[src/rtl/uart_wb_bridge.sv]
// UART command bridge driving a single-beat Wishbone master.
// Optional ACK timeout: define UART_WB_TIMEOUT_EN.
module uart_wb_bridge #(
  parameter logic [14:0] BPS_CNT_MAX = 15'd868,
  parameter logic [7:0]  TIMEOUT_MAX = 8'd255
) (
  input  logic       i_clk,
  input  logic       i_rst_n,
  input  logic       i_rx,
  output logic       o_tx,
  output logic [2:0] Master_WB_ADRo,
  output logic [7:0] Master_WB_DATo,
  input  logic [7:0] Master_WB_DATi,
  output logic       Master_WB_WEo,
  output logic       Master_WB_CYCo,
  output logic       Master_WB_STBo,
  input  logic       Master_WB_ACKi,
  output logic       o_busy,
  output logic       o_frame_err
);

  localparam logic [14:0] BIT_END = BPS_CNT_MAX - 15'd1;
  localparam logic [14:0] BIT_MID = BPS_CNT_MAX >> 1;
  localparam logic [7:0]  TMO_END = TIMEOUT_MAX - 8'd1;

  typedef enum logic [1:0] {
    RX_IDLE,
    RX_START,
    RX_DATA,
    RX_STOP
  } rx_state_t;

  typedef enum logic [1:0] {
    IDLE,
    GET_DATA,
    BUS,
    SEND
  } state_t;

  logic        rx_s1;
  logic        rx_s2;
  logic        rx_prev;
  rx_state_t   rx_state;
  logic [14:0] rx_cnt;
  logic [2:0]  rx_idx;
  logic [7:0]  rx_shift;
  logic        rx_stop_hit;
  logic        rx_done;
  logic        rx_ferr;

  state_t      state;
  logic [14:0] tx_cnt;
  logic [3:0]  tx_idx;
  logic [7:0]  resp;
  logic [7:0]  tmo_cnt;
  logic        tmo_hit;

  // Receiver: rx_prev is an edge register behind the 2-flop synchroniser
  always_ff @(posedge i_clk or negedge i_rst_n) begin
    if (!i_rst_n) begin
      rx_s1    <= 1'b1;
      rx_s2    <= 1'b1;
      rx_prev  <= 1'b1;
      rx_state <= RX_IDLE;
      rx_cnt   <= '0;
      rx_idx   <= '0;
      rx_shift <= '0;
    end else begin
      rx_s1   <= i_rx;
      rx_s2   <= rx_s1;
      rx_prev <= rx_s2;
      unique case (rx_state)
        RX_IDLE: begin
          if (rx_prev && !rx_s2) begin
            rx_state <= RX_START;
            rx_cnt   <= '0;
          end
        end
        RX_START: begin
          if (rx_cnt == BIT_MID) begin
            rx_cnt   <= '0;
            rx_idx   <= '0;
            rx_state <= rx_s2 ? RX_IDLE : RX_DATA;
          end else begin
            rx_cnt <= rx_cnt + 15'd1;
          end
        end
        RX_DATA: begin
          if (rx_cnt == BIT_END) begin
            rx_cnt   <= '0;
            rx_shift <= {rx_s2, rx_shift[7:1]};
            rx_idx   <= rx_idx + 3'd1;
            if (rx_idx == 3'd7) rx_state <= RX_STOP;
          end else begin
            rx_cnt <= rx_cnt + 15'd1;
          end
        end
        RX_STOP: begin
          if (rx_cnt == BIT_END) begin
            rx_cnt   <= '0;
            rx_state <= RX_IDLE;
          end else begin
            rx_cnt <= rx_cnt + 15'd1;
          end
        end
        default: rx_state <= RX_IDLE;
      endcase
    end
  end

  assign rx_stop_hit = (rx_state == RX_STOP) && (rx_cnt == BIT_END);
  assign rx_done     = rx_stop_hit && rx_s2;
  assign rx_ferr     = rx_stop_hit && !rx_s2;

  always_ff @(posedge i_clk or negedge i_rst_n) begin
    if (!i_rst_n) o_frame_err <= 1'b0;
    else          o_frame_err <= rx_ferr;
  end

  // Counts cycles spent with STB up; saturates so it never wraps
  always_ff @(posedge i_clk or negedge i_rst_n) begin
    if (!i_rst_n)             tmo_cnt <= '0;
    else if (state != BUS)    tmo_cnt <= '0;
    else if (tmo_cnt != TMO_END) tmo_cnt <= tmo_cnt + 8'd1;
  end

`ifdef UART_WB_TIMEOUT_EN
  assign tmo_hit = (tmo_cnt == TMO_END);
`else
  assign tmo_hit = 1'b0;
`endif

  always_ff @(posedge i_clk or negedge i_rst_n) begin
    if (!i_rst_n) begin
      state          <= IDLE;
      o_tx           <= 1'b1;
      o_busy         <= 1'b0;
      Master_WB_ADRo <= '0;
      Master_WB_DATo <= '0;
      Master_WB_WEo  <= 1'b0;
      Master_WB_CYCo <= 1'b0;
      Master_WB_STBo <= 1'b0;
      tx_cnt         <= '0;
      tx_idx         <= '0;
      resp           <= '0;
    end else begin
      unique case (state)
        IDLE: begin
          if (rx_done) begin
            Master_WB_ADRo <= rx_shift[2:0];
            Master_WB_WEo  <= rx_shift[7];
            o_busy         <= 1'b1;
            if (rx_shift[7]) begin
              state <= GET_DATA;
            end else begin
              state          <= BUS;
              Master_WB_CYCo <= 1'b1;
              Master_WB_STBo <= 1'b1;
            end
          end
        end
        GET_DATA: begin
          if (rx_done) begin
            state          <= BUS;
            Master_WB_DATo <= rx_shift;
            Master_WB_CYCo <= 1'b1;
            Master_WB_STBo <= 1'b1;
          end else if (rx_ferr) begin
            state         <= IDLE;
            o_busy        <= 1'b0;
            Master_WB_WEo <= 1'b0;
          end
        end
        BUS: begin
          if (Master_WB_ACKi || tmo_hit) begin
            state          <= SEND;
            Master_WB_CYCo <= 1'b0;
            Master_WB_STBo <= 1'b0;
            Master_WB_WEo  <= 1'b0;
            o_tx           <= 1'b0;
            tx_cnt         <= '0;
            tx_idx         <= '0;
            if (!Master_WB_ACKi)    resp <= 8'hEE;
            else if (Master_WB_WEo) resp <= 8'h55;
            else                    resp <= Master_WB_DATi;
          end
        end
        SEND: begin
          if (tx_cnt == BIT_END) begin
            tx_cnt <= '0;
            tx_idx <= tx_idx + 4'd1;
            unique case (1'b1)
              tx_idx == 4'd9: begin
                state  <= IDLE;
                o_busy <= 1'b0;
                o_tx   <= 1'b1;
              end
              tx_idx == 4'd8: o_tx <= 1'b1;
              default:        o_tx <= resp[tx_idx[2:0]];
            endcase
          end else begin
            tx_cnt <= tx_cnt + 15'd1;
          end
        end
        default: state <= IDLE;
      endcase
    end
  end

endmodule

[config.mk]
export PLATFORM = asap7
export DESIGN_NAME = uart_wb_bridge
export DESIGN_NICKNAME = d
export VERILOG_FILES = /design/src/rtl/uart_wb_bridge.sv
export SDC_FILE = /design/constraint.sdc
export NUM_CORES = 1
export LEC_CHECK = 0
export ABC_AREA = 1
export BUFFER_PORTS_ARGS = -buffer_cell BUFx3_ASAP7_75t_R
export CORE_AREA = 1.2 1.2 12.6 12.8
export CORNER = BC
export DETAILED_ROUTE_END_ITERATION = 10
export DIE_AREA = 0 0 13.8 14
export PLACE_DENSITY_LB_ADDON = 0.25
export SYNTH_ARGS = -nofsm -noshare
export SYNTH_HDL_FRONTEND = slang
export SYNTH_SLANG_ARGS = --single-unit
export TNS_END_PERCENT = 100
[constraint.sdc]
# times in ps, capacitances in fF
create_clock -name i_clk -period 530 [get_ports i_clk]
set_clock_uncertainty 10 [all_clocks]
set_input_delay 79.5 -clock i_clk [delete_from_list [all_inputs] [get_ports i_clk]]
set_output_delay 79.5 -clock i_clk [all_outputs]
set_load 1 [all_outputs]
==> results of run 1 <==
==> per-stage QoR <==
step	total power [mW]	instance area, um^2	cells
finish	0.6614	71.53	649
global route	0.6885	71.53	649
floorplan	0.4867	65.65	531
global placement	0.5139	69.79	634
CTS	0.6647	71.53	649
detailed placement	0.5171	69.79	634
==> final cells by class <==
class	count	share of cell area
clock buffer	12	0.02099
tie	76	0.04647
multi-input combinational	287	0.4060
inverter	83	0.05198
clock inverter	3	0.003261
timing repair buffer	28	0.03424
sequential	76	0.4028
tap	84	0.03424
==> where the power goes <==
part | internal [mW] | total, mW | switching [mW]
Clock | 0.0731 | 0.148 | 0.0749
Combinational | 0.108 | 0.292 | 0.184
Sequential | 0.187 | 0.222 | 0.0343
==> cell usage after synthesis <==
library cell | count | area, um^2
AND4x2_ASAP7_75t_R | 1 | 0.1166
AO21x2_ASAP7_75t_R | 2 | 0.2041
BUFx3_ASAP7_75t_R | 2 | 0.1750
AO22x1_ASAP7_75t_R | 2 | 0.2624
OA21x2_ASAP7_75t_R | 15 | 1.531
OR2x2_ASAP7_75t_R | 1 | 0.08748
AO32x1_ASAP7_75t_R | 3 | 0.3499
XOR2x2_ASAP7_75t_R | 5 | 0.8019
OR3x1_ASAP7_75t_R | 2 | 0.1750
NOR3x2_ASAP7_75t_R | 1 | 0.2916
NAND2x1_ASAP7_75t_R | 52 | 4.549
OR5x1_ASAP7_75t_R | 2 | 0.2333
AO21x1_ASAP7_75t_R | 41 | 3.587
OAI21x1_ASAP7_75t_R | 27 | 3.149
AND4x1_ASAP7_75t_R | 5 | 0.5103
NOR2x2_ASAP7_75t_R | 5 | 0.7290
AOI22x1_ASAP7_75t_R | 2 | 0.2916
INVx2_ASAP7_75t_R | 6 | 0.3499
INVx1_ASAP7_75t_R | 77 | 3.368
NAND2x2_ASAP7_75t_R | 6 | 0.8748
NAND3x1_ASAP7_75t_R | 9 | 1.443
BUFx2_ASAP7_75t_R | 6 | 0.4374
AND3x1_ASAP7_75t_R | 25 | 2.187
TIEHIx1_ASAP7_75t_R | 1 | 0.04374
DFFASRHQNx1_ASAP7_75t_R | 76 | 28.81
AND2x2_ASAP7_75t_R | 13 | 1.137
OAI22x1_ASAP7_75t_R | 4 | 0.5832
XNOR2x2_ASAP7_75t_R | 2 | 0.3208
BUFx6f_ASAP7_75t_R | 1 | 0.1458
NOR2x1_ASAP7_75t_R | 53 | 4.636
AOI21x1_ASAP7_75t_R | 5 | 0.5832
OR4x1_ASAP7_75t_R | 4 | 0.4082
==> per-layer routing <==
layer,GRT usage,vias up,share of wire
M7,0,-,0
M6,0,0,0
M5,0.02877,0,0.033
M4,0.01600,33,0.055
M3,0.1361,157,0.51
M2,0.1585,2187,0.40
M1,-,1588,-
==> worst reg2reg max path: stages (launching register included) <==
cell and delay (ps):
DFFASRHQNx1_ASAP7_75t_R 59, NOR2x2_ASAP7_75t_R 22, NAND2x2_ASAP7_75t_R 15, INVx1_ASAP7_75t_R 8, NAND2x1_ASAP7_75t_R 12, NOR2x2_ASAP7_75t_R 17
NAND2x1_ASAP7_75t_R 45, NAND2x1_ASAP7_75t_R 27, AND2x2_ASAP7_75t_R 24, NOR2x1_ASAP7_75t_R 7
==> cells by family (layout without fill, tap and decap cells) <==
kind of cell	after synthesis	in the layout	share of synthesized area
AO/OA/AOI/OAI	101	101	0.1690
flip-flops	76	76	0.4619
buffers and inverters	92	126	0.07176
other	1	76	0.0007013
AND/OR/NAND/NOR	179	179	0.2786
XOR/XNOR	7	7	0.01800
==> worst paths after layout <==
kind,startpoint,cells past startpoint,end,slack (ps)
max reg2reg,rx_cnt[0],9,rx_idx[2],269
max in group asynchronous,i_rst_n,1,rx_s1,378
min,i_rx,1,rx_s1,18
min reg2reg,rx_s1,1,rx_s2,23
max,rx_cnt[0],9,rx_idx[2],269
min in group asynchronous,i_rst_n,1,tx_cnt[4],50
==> flip-flops by register name, indices dropped and copies added (netlist names), 2 cells and up <==
signal	cells
rx_cnt	15
tx_cnt	15
Master_WB_DATo	8
resp	8
rx_shift	8
tx_idx	4
Master_WB_ADRo	3
rx_idx	3
rx_state	2
state	2
==> out/results.md, run 1 <==
## Detailed routing
* 1.553 um — routed wire length per instance
* 76 — number of DRC markers after the initial detailed-route iteration
* 1.008 mm — wire length after detailed routing
* 3965 — Via Count
* 6.109 — Vias per Instance
* 3 — first-pass iteration count of the detailed router
* 404 um — Routed M2 length
* 55 um — length of routed M4 wiring
* 0 — antenna-violating nets left
* 514 um — M3 WL
* 0 — total DRC errors in the routed layout

## Layout
* 0.5562 — core occupancy in the finished layout
* 28.81 um^2 — area used by sequential logic in the layout
* 77 x INVx1_ASAP7_75t_R, 76 x DFFASRHQNx1_ASAP7_75t_R, 76 x TIEHIx1_ASAP7_75t_R — most frequent cells in the layout
* 14.68% — area overhead of the layout relative to synthesis
* INVx1_ASAP7_75t_R — most common cell after layout, fill and taps aside
* 0.1770 — proportion of layout cells with a drive suffix above 1
* 573 — net total in the final layout
* 0 — antenna diode instance count
* 29.04 um^2 — multi-input gate area in the final layout
* 665 — filler cell count

## Placement
* 760.8 um — Post-DP HPWL
* 273.0 ps — Post-Place Setup Slack
* 28 — quantity of I/O buffers inserted on ports
* 0.5463 — final RePlAce weighted congestion

## Synth
* 62.37 um^2 — post-synthesis instance area
* 76 — FF+latch count, synth
* 32 — count of unique library cells instantiated by Yosys
* 1 — count of warnings emitted by yosys
* 0.4619 — post-synthesis sequential area ratio
* 0.1368 um^2 — mean instance size in the synthesized netlist
* 456 — post-synthesis cell count

## Floorplan
* 0.4850 — initial standard-cell utilization of the core
* 14 um — DIE HEIGHT
* 128.6 um^2 — Core ar.
* 13.80 um — Horiz. Die Dim
* 29 — number of I/O pins
* 193.2 um^2 — Die Footprint
* 42 — row count

## Timing
* 260.9 ps — post-layout minimum cycle time
* 269.1 ps — crit path setup slack, layout
* 18.43 ps — worst hold slack after final layout
* 3.833 GHz — highest clock rate
* 187.3 ps — Worst Max-Slew Pin Slew
* 0 — total count of max-transition violations in the final report
* 0.4148 — Max-Slew Margin vs Limit
* no — setup repair after global routing missed its margin
* 0 ps — Fin Setup TNS
* 0 — hold violation count in the final report
* 0.4922 — part of the cycle the worst path needs
* 0 — Final setup viols

## CTS
* 0 — post-cts gate resize count
* 0 — post-CTS setup buffer count
* 9 — cts bufs inserted
* 3 — H-tree depth reported by CTS
* 48 ps — clock latency of the later-clocked register in the worst-skew pair
* 76 — number of clock sinks
* 2 — maximum root-to-sink buffer count
* 0 — hold buffer count at CTS
* built — CTS tree
* BUFx4_ASAP7_75t_R — CTS Root Cell
* 17 ps — clock-pin transition on the worst setup and hold timing paths

## Critical path
* 12 — biggest fanout along the worst timing path
* 59 ps — largest stage delay on the critical path
* register — nature of the critical path endpoint
* register to register — startpoint-to-endpoint class of the critical path
* simple AND/OR/NAND/NOR gates — largest delay contributor family on the critical path
* NAND2x1_ASAP7_75t_R — dominant cell type by count on the critical path
* DFFASRHQNx1_ASAP7_75t_R — library cell contributing the largest single delay on the critical path
* NOR2x2 -> NAND2x2 -> INVx1 -> NAND2x1 -> NOR2x2 -> NAND2x1 -> NAND2x1 -> AND2x2 -> NOR2x1 — ordered cell list for the critical path
* 1 — Buffers & Inverters on Critical Path
* 285 ps — data arrival time of the worst path
* register — startpoint types
* 554 ps — Critical Path RT

## Power and ir drop
* 9246 nW/um^2 — power density normalized to cell area
* 32.89 nW — cell leakage power
* 2392 uV — maximum vdd ir drop

## Outcome
* complete, no violations — run status

## Global route
* 77 — pin count of the biggest net entering global routing
* 0 — remaining global-route overflow
* 0.06912 — GR Util All Layers
* 3761 — number of global-route vias before repair
* 1.744 mm — first-pass GRT wire length

## Run
* 0 — MaxCap Viol Count

## Min path
* input pin to register — class of the tightest hold or removal check

Note: power is estimated with default switching activity, not from simulation.
==> inputs of run 2 (changes only) <==
==> constraint.sdc (replaced) <==
# times in ps, capacitances in fF
create_clock -name i_clk -period 230 [get_ports i_clk]
set_clock_uncertainty 10 [all_clocks]
set_input_delay 34.5 -clock i_clk [delete_from_list [all_inputs] [get_ports i_clk]]
set_output_delay 34.5 -clock i_clk [all_outputs]
set_load 1 [all_outputs]
==> out/results.md, run 2 (synthesis gave the netlist of run 1 again) <==
## Power and ir drop
* 5605 uV — maximum vdd ir drop, +130%
* 21920 nW/um^2 — power density normalized to cell area, +140%
* 0.442 — portion of total power attributed to combinational logic, about the same
* 0.6809 mW — net switching power of the design, +130%
* 1.639 mW — post-layout power, +150%
* 0.9583 mW — internal power component, +160%
* 0.4154 — switching share of power, -0.02722
* 36.18 nW — cell leakage power, +10%
* 0.250 — part of the total power dissipated in the clock network, +0.026
* 0.308 — power share of the sequential group, -0.027

## Floorplan
* 29 — number of I/O pins, unchanged
* 13.80 um — Horiz. Die Dim, unchanged
* 128.6 um^2 — Core ar., unchanged
* 0.4850 — initial standard-cell utilization of the core, unchanged
* 193.2 um^2 — Die Footprint, unchanged
* 42 — row count, unchanged
* 14 um — DIE HEIGHT, unchanged

## Global route
* 3939 — number of global-route vias before repair, +4.7%
* 0.06903 — GR Util All Layers, -0.00008349
* 0 — remaining global-route overflow, unchanged
* 37 — pin count of the biggest net entering global routing, -52%
* 1.753 mm — first-pass GRT wire length, +0.52%

## Timing
* 0 — total count of max-transition violations in the final report, unchanged
* 0.9338 — part of the cycle the worst path needs, +0.4416
* no — setup repair after global routing missed its margin
* 0 — Final setup viols, unchanged
* 214.8 ps — post-layout minimum cycle time, -46.11 ps
* 0 ps — Fin Setup TNS, unchanged
* 4.656 GHz — highest clock rate, +21%
* 115.1 ps — Worst Max-Slew Pin Slew, -72.17 ps
* 0 — hold violation count in the final report, unchanged
* 0.6403 — Max-Slew Margin vs Limit, +0.2255

## Layout
* 29.04 um^2 — multi-input gate area in the final layout, unchanged
* 74.78 um^2 — final non-filler cell area, +4.5%
* 0.2237 — proportion of layout cells with a drive suffix above 1, +0.04672
* 606 — net total in the final layout, +5.8%
* 688 — filler cell count, +3.5%
* 77 x INVx1_ASAP7_75t_R, 76 x DFFASRHQNx1_ASAP7_75t_R, 76 x TIEHIx1_ASAP7_75t_R — most frequent cells in the layout
* 28.81 um^2 — area used by sequential logic in the layout, unchanged
* 0 — antenna diode instance count, unchanged
* 19.89% — area overhead of the layout relative to synthesis
* rx_cnt x15, tx_cnt x15 — Largest regs
* INVx1_ASAP7_75t_R — most common cell after layout, fill and taps aside

## CTS
* 0 — post-cts gate resize count, unchanged
* 9 — cts bufs inserted, unchanged
* 48 ps — clock latency of the later-clocked register in the worst-skew pair, about the same
* 18 ps — clock-pin transition on the worst setup and hold timing paths, about the same
* built — CTS tree
* 76 — number of clock sinks, unchanged
* BUFx4_ASAP7_75t_R — CTS Root Cell
* 2 — maximum root-to-sink buffer count, unchanged
* 3 — H-tree depth reported by CTS, unchanged

## Placement
* 787.9 um — Post-DP HPWL, +3.6%
* 28 — quantity of I/O buffers inserted on ports, unchanged
* 0.5681 — final RePlAce weighted congestion, +4.0%
* 71.57 um^2 — area post-placement, +2.5%

## Detailed routing
* 0 — total DRC errors in the routed layout, unchanged
* 1.023 mm — wire length after detailed routing, +1.5%
* 0 — antenna-violating nets left, unchanged
* 4175 — Via Count, +5.3%
* 72 — number of DRC markers after the initial detailed-route iteration, -5.3%
* 1.498 um — routed wire length per instance, -3.6%
* 6.113 — Vias per Instance, about the same
* 3 — first-pass iteration count of the detailed router, unchanged

## Outcome
* complete, no violations — run status

## Min path
* input pin to register — class of the tightest hold or removal check

## Critical path
* 0 — Buffers & Inverters on Critical Path, -1
* simple AND/OR/NAND/NOR gates — largest delay contributor family on the critical path
* register — startpoint types
* 51 ps — largest stage delay on the critical path, -8 ps
* NAND2x2_ASAP7_75t_R — dominant cell type by count on the critical path
* NOR2x1 -> NAND2x1 -> NOR2x2 -> NAND2x2 -> NOR3x2 -> NAND2x2 -> AO21x2 — ordered cell list for the critical path
* 254 ps — Critical Path RT, -299 ps
* register to register — startpoint-to-endpoint class of the critical path
* 16 — biggest fanout along the worst timing path, +4
* 239 ps — data arrival time of the worst path, -46 ps
* DFFASRHQNx1_ASAP7_75t_R — library cell contributing the largest single delay on the critical path
* register — nature of the critical path endpoint

## Run
* 0 — MaxCap Viol Count, unchanged

## run 2: worst register-to-register path: stages (launching register included)
cell	delay [ps]
DFFASRHQNx1_ASAP7_75t_R	51
NOR2x1_ASAP7_75t_R	20
NAND2x1_ASAP7_75t_R	18
NOR2x2_ASAP7_75t_R	12
NAND2x2_ASAP7_75t_R	16
NOR3x2_ASAP7_75t_R	17
NAND2x2_ASAP7_75t_R	31
AO21x2_ASAP7_75t_R	27
## run 2: timing repair
action,4_1_cts,5_1_grt
endpoints found under the hold margin,37,3
setup buffers,0,0
hold buffers,11,3
## run 2: worst paths after layout
kind                                start                 to  slack, ps  cells past startpoint
setup / recovery                rx_cnt[5]  Master_WB_DATo[7]         15                      7
hold / removal             Master_WB_ACKi           state[1]          4                      3
setup reg to reg                rx_cnt[5]  Master_WB_DATo[7]         15                      7
hold reg to reg                     rx_s1              rx_s2         21                      1
max in group asynchronous         i_rst_n              rx_s2        144                      3
min in group asynchronous         i_rst_n          tx_idx[3]          5                      3
## run 2: per-layer routing
layer / track usage / vias to the layer above / wire [um]
M1: - / 1655 / -
M2: 0.1498 / 2320 / 391
M3: 0.1450 / 167 / 536
M4: 0.01559 / 33 / 61
M5: 0.02684 / 0 / 34
M6: 0 / 0 / 0
M7: 0 / - / 0
## run 2: power groups by stage
stage	sequential (mW)	clock (mW)	combinational, mW
2_1_floorplan	0.502	0	0.620
3_3_place_gp	0.514	0	0.716
3_5_place_dp	0.515	0	0.720
4_1_cts	0.506	0.414	0.725
5_1_grt	0.511	0.431	0.763
6_report	0.506	0.409	0.724
## run 2: per-stage QoR
step                      cells  hold slack [ps]  setup WS, ps    util
final                       683            4.136         15.23  0.5815
after floorplan             531           -1.292         13.15       -
after global routing        683            3.431         7.624  0.5815
after detailed placement    653            21.92         17.94  0.5566
after CTS                   680           0.3995         15.22  0.5798
after global placement      653            21.45         19.98  0.5566
## run 2: final cells by class
class,count,share of cell area
tie,76,0.04445
clock inverter,1,0.001170
sequential,76,0.3853
multi-input combinational,287,0.3884
inverter,83,0.04972
tap,84,0.03275
timing repair buffer,61,0.07019
clock buffer,15,0.02808
==> inputs of run 3 (changes only) <==
--- a/config.mk
+++ b/config.mk
@@ -7,10 +7,10 @@
 export LEC_CHECK = 0
 export ABC_AREA = 1
 export BUFFER_PORTS_ARGS = -buffer_cell BUFx3_ASAP7_75t_R
-export CORE_AREA = 1.2 1.2 12.6 12.8
+export CORE_AREA = 1.2 1.2 12 12.2
 export CORNER = BC
 export DETAILED_ROUTE_END_ITERATION = 10
-export DIE_AREA = 0 0 13.8 14
+export DIE_AREA = 0 0 13.2 13.4
 export PLACE_DENSITY_LB_ADDON = 0.25
 export SYNTH_ARGS = -nofsm -noshare
 export SYNTH_HDL_FRONTEND = slang
==> out/results.md, run 3 (synthesis gave the netlist of run 1 again) <==
## CTS
* 9 — cts bufs inserted, unchanged
* 48 ps — clock latency of the later-clocked register in the worst-skew pair, about the same
* 2 — maximum root-to-sink buffer count, unchanged
* 76 — number of clock sinks, unchanged
* built — CTS tree
* 19 ps — clock-pin transition on the worst setup and hold timing paths, about the same
* 3 — H-tree depth reported by CTS, unchanged
* BUFx4_ASAP7_75t_R — CTS Root Cell

## Floorplan
* 176.9 um^2 — Die Footprint, -8.4%
* 116.1 um^2 — Core ar., -9.8%
* 13.40 um — DIE HEIGHT, -4.3%
* 29 — number of I/O pins, unchanged
* 0.5374 — initial standard-cell utilization of the core, +0.05240
* 13.20 um — Horiz. Die Dim, -4.3%
* 40 — row count, -4.8%

## Layout
* 0 — antenna diode instance count, unchanged
* 607 — net total in the final layout, +0.17%
* 586 — filler cell count, -15%
* 0.2237 — proportion of layout cells with a drive suffix above 1, unchanged
* rx_cnt x15, tx_cnt x15 — Largest regs
* 0.6393 — core occupancy in the finished layout, +0.05780
* 74.20 um^2 — final non-filler cell area, -0.78%
* 18.96% — area overhead of the layout relative to synthesis
* INVx1_ASAP7_75t_R — most common cell after layout, fill and taps aside
* 77 x INVx1_ASAP7_75t_R, 76 x DFFASRHQNx1_ASAP7_75t_R, 76 x TIEHIx1_ASAP7_75t_R — most frequent cells in the layout

## Placement
* 787.3 um — Post-DP HPWL, about the same
* 17.24 ps — Post-Place Setup Slack, -0.6986 ps
* 0.5289 — final RePlAce weighted congestion, -6.9%
* 28 — quantity of I/O buffers inserted on ports, unchanged
* 71.43 um^2 — area post-placement, -0.20%

## Detailed routing
* 0 — antenna-violating nets left, unchanged
* 1.514 um — routed wire length per instance, +1.1%
* 1.028 mm — wire length after detailed routing, +0.49%
* 61 um — length of routed M4 wiring, unchanged
* 391 um — Routed M2 length, unchanged
* 539 um — M3 WL, +0.56%
* 97 — number of DRC markers after the initial detailed-route iteration, +35%
* 4100 — Via Count, -1.8%
* 3 — first-pass iteration count of the detailed router, unchanged
* 6.038 — Vias per Instance, -1.2%
* 0 — total DRC errors in the routed layout, unchanged

## Timing
* no — setup repair after global routing missed its margin
* 4.664 GHz — highest clock rate, +0.17%
* 74.46 ps — Worst Max-Slew Pin Slew, -40.63 ps
* 4.339 ps — worst hold slack after final layout, +0.2024 ps
* 15.59 ps — crit path setup slack, layout, +0.3604 ps
* 0.9322 — part of the cycle the worst path needs, -0.001567
* 214.4 ps — post-layout minimum cycle time, -0.3604 ps
* 0 — total count of max-transition violations in the final report, unchanged
* 0 — Final setup viols, unchanged
* 0 ps — Fin Setup TNS, unchanged
* 0.7673 — Max-Slew Margin vs Limit, +0.1270
* 0 — hold violation count in the final report, unchanged

## Critical path
* register — startpoint types
* 238 ps — data arrival time of the worst path, about the same
* 5 — biggest fanout along the worst timing path, -11
* 253 ps — Critical Path RT, about the same
* register — nature of the critical path endpoint
* register to register — startpoint-to-endpoint class of the critical path

## Power and ir drop
* 10170 uV — maximum vdd ir drop, +81%
* 35.63 nW — cell leakage power, -1.5%
* 21310 nW/um^2 — power density normalized to cell area, -2.8%

## Global route
* 0.07471 — GR Util All Layers, +0.005680
* 1.765 mm — first-pass GRT wire length, +0.68%
* 3926 — number of global-route vias before repair, -0.33%
* 25 — pin count of the biggest net entering global routing, -32%
* 0 — remaining global-route overflow, unchanged

## Min path
* input pin to register — class of the tightest hold or removal check

## Outcome
* complete, no violations — run status

## Run
* 0 — MaxCap Viol Count, unchanged

==> run 3: cell types whose count changed in the layout (fill, tap and decap cells not counted) <==
cell,previous run,this run
BUFx3_ASAP7_75t_R,45,48
BUFx12_ASAP7_75t_R,4,2
BUFx6f_ASAP7_75t_R,2,0
INVx5_ASAP7_75t_R,0,2
BUFx2_ASAP7_75t_R,15,14
BUFx8_ASAP7_75t_R,1,0
INVx3_ASAP7_75t_R,0,1
==> run 3: worst max-delay path: stages, from the launching register on <==
cell                     delay, ps
DFFASRHQNx1_ASAP7_75t_R         51
INVx2_ASAP7_75t_R               12
NAND2x1_ASAP7_75t_R             20
NOR2x1_ASAP7_75t_R              12
NAND2x1_ASAP7_75t_R             20
OAI21x1_ASAP7_75t_R             15
NAND2x2_ASAP7_75t_R             17
INVx2_ASAP7_75t_R               13
OA21x2_ASAP7_75t_R              18
OAI21x1_ASAP7_75t_R             10
==> run 3: path summary, 6_finish.rpt <==
kind,start,to,slack [ps],cells past startpoint
min in group asynchronous,i_rst_n,rx_state[0],6,3
max in group asynchronous,i_rst_n,rx_idx[2],150,4
setup / recovery,tx_cnt[0],tx_idx[1],16,9
hold / removal,Master_WB_ACKi,state[1],4,3
hold reg to reg,rx_s1,rx_s2,22,1
setup reg to reg,tx_cnt[0],tx_idx[1],16,9
==> run 3: metal layers <==
metal	up-vias	share of wire	GRT usage
M1	1656	-	-
M2	2235	0.38	0.1646
M3	174	0.52	0.1571
M4	35	0.059	0.01458
M5	0	0.034	0.02793
M6	0	0	0
M7	-	0	0
==> run 3: final cells by class <==
class / count / area [um^2] / area share
Timing Repair Buffer: 62 / 5.220 / 0.07035
Clock buffer: 11 / 1.385 / 0.01867
Clock inverter: 4 / 0.3645 / 0.004913
Sequential cell: 76 / 28.81 / 0.3883
Multi-Input combinational cell: 287 / 29.04 / 0.3914
Tie cell: 76 / 3.324 / 0.04480
Inverter: 83 / 3.718 / 0.05011
Tap cell: 80 / 2.333 / 0.03144
==> run 3: power by group <==
group,total [mW],internal [mW],switching [mW],leakage (nW)
clock network,0.347,0.164,0.183,1.42
logic,0.732,0.292,0.440,26.3
registers,0.503,0.431,0.0720,7.91
==> run 3: timing repair <==
action                    CTS  global route
setup buffers               0             0
gates resized for setup     0             0
hold buffers               13             1
hold endpoints to repair   36             1
==> run 3: per-stage QoR <==
step	power, mW	instances
6_report	1.581	679
4_1_cts	1.588	678
5_1_grt	1.642	679
2_1_floorplan	1.121	531
3_3_place_gp	1.232	650
3_5_place_dp	1.240	650
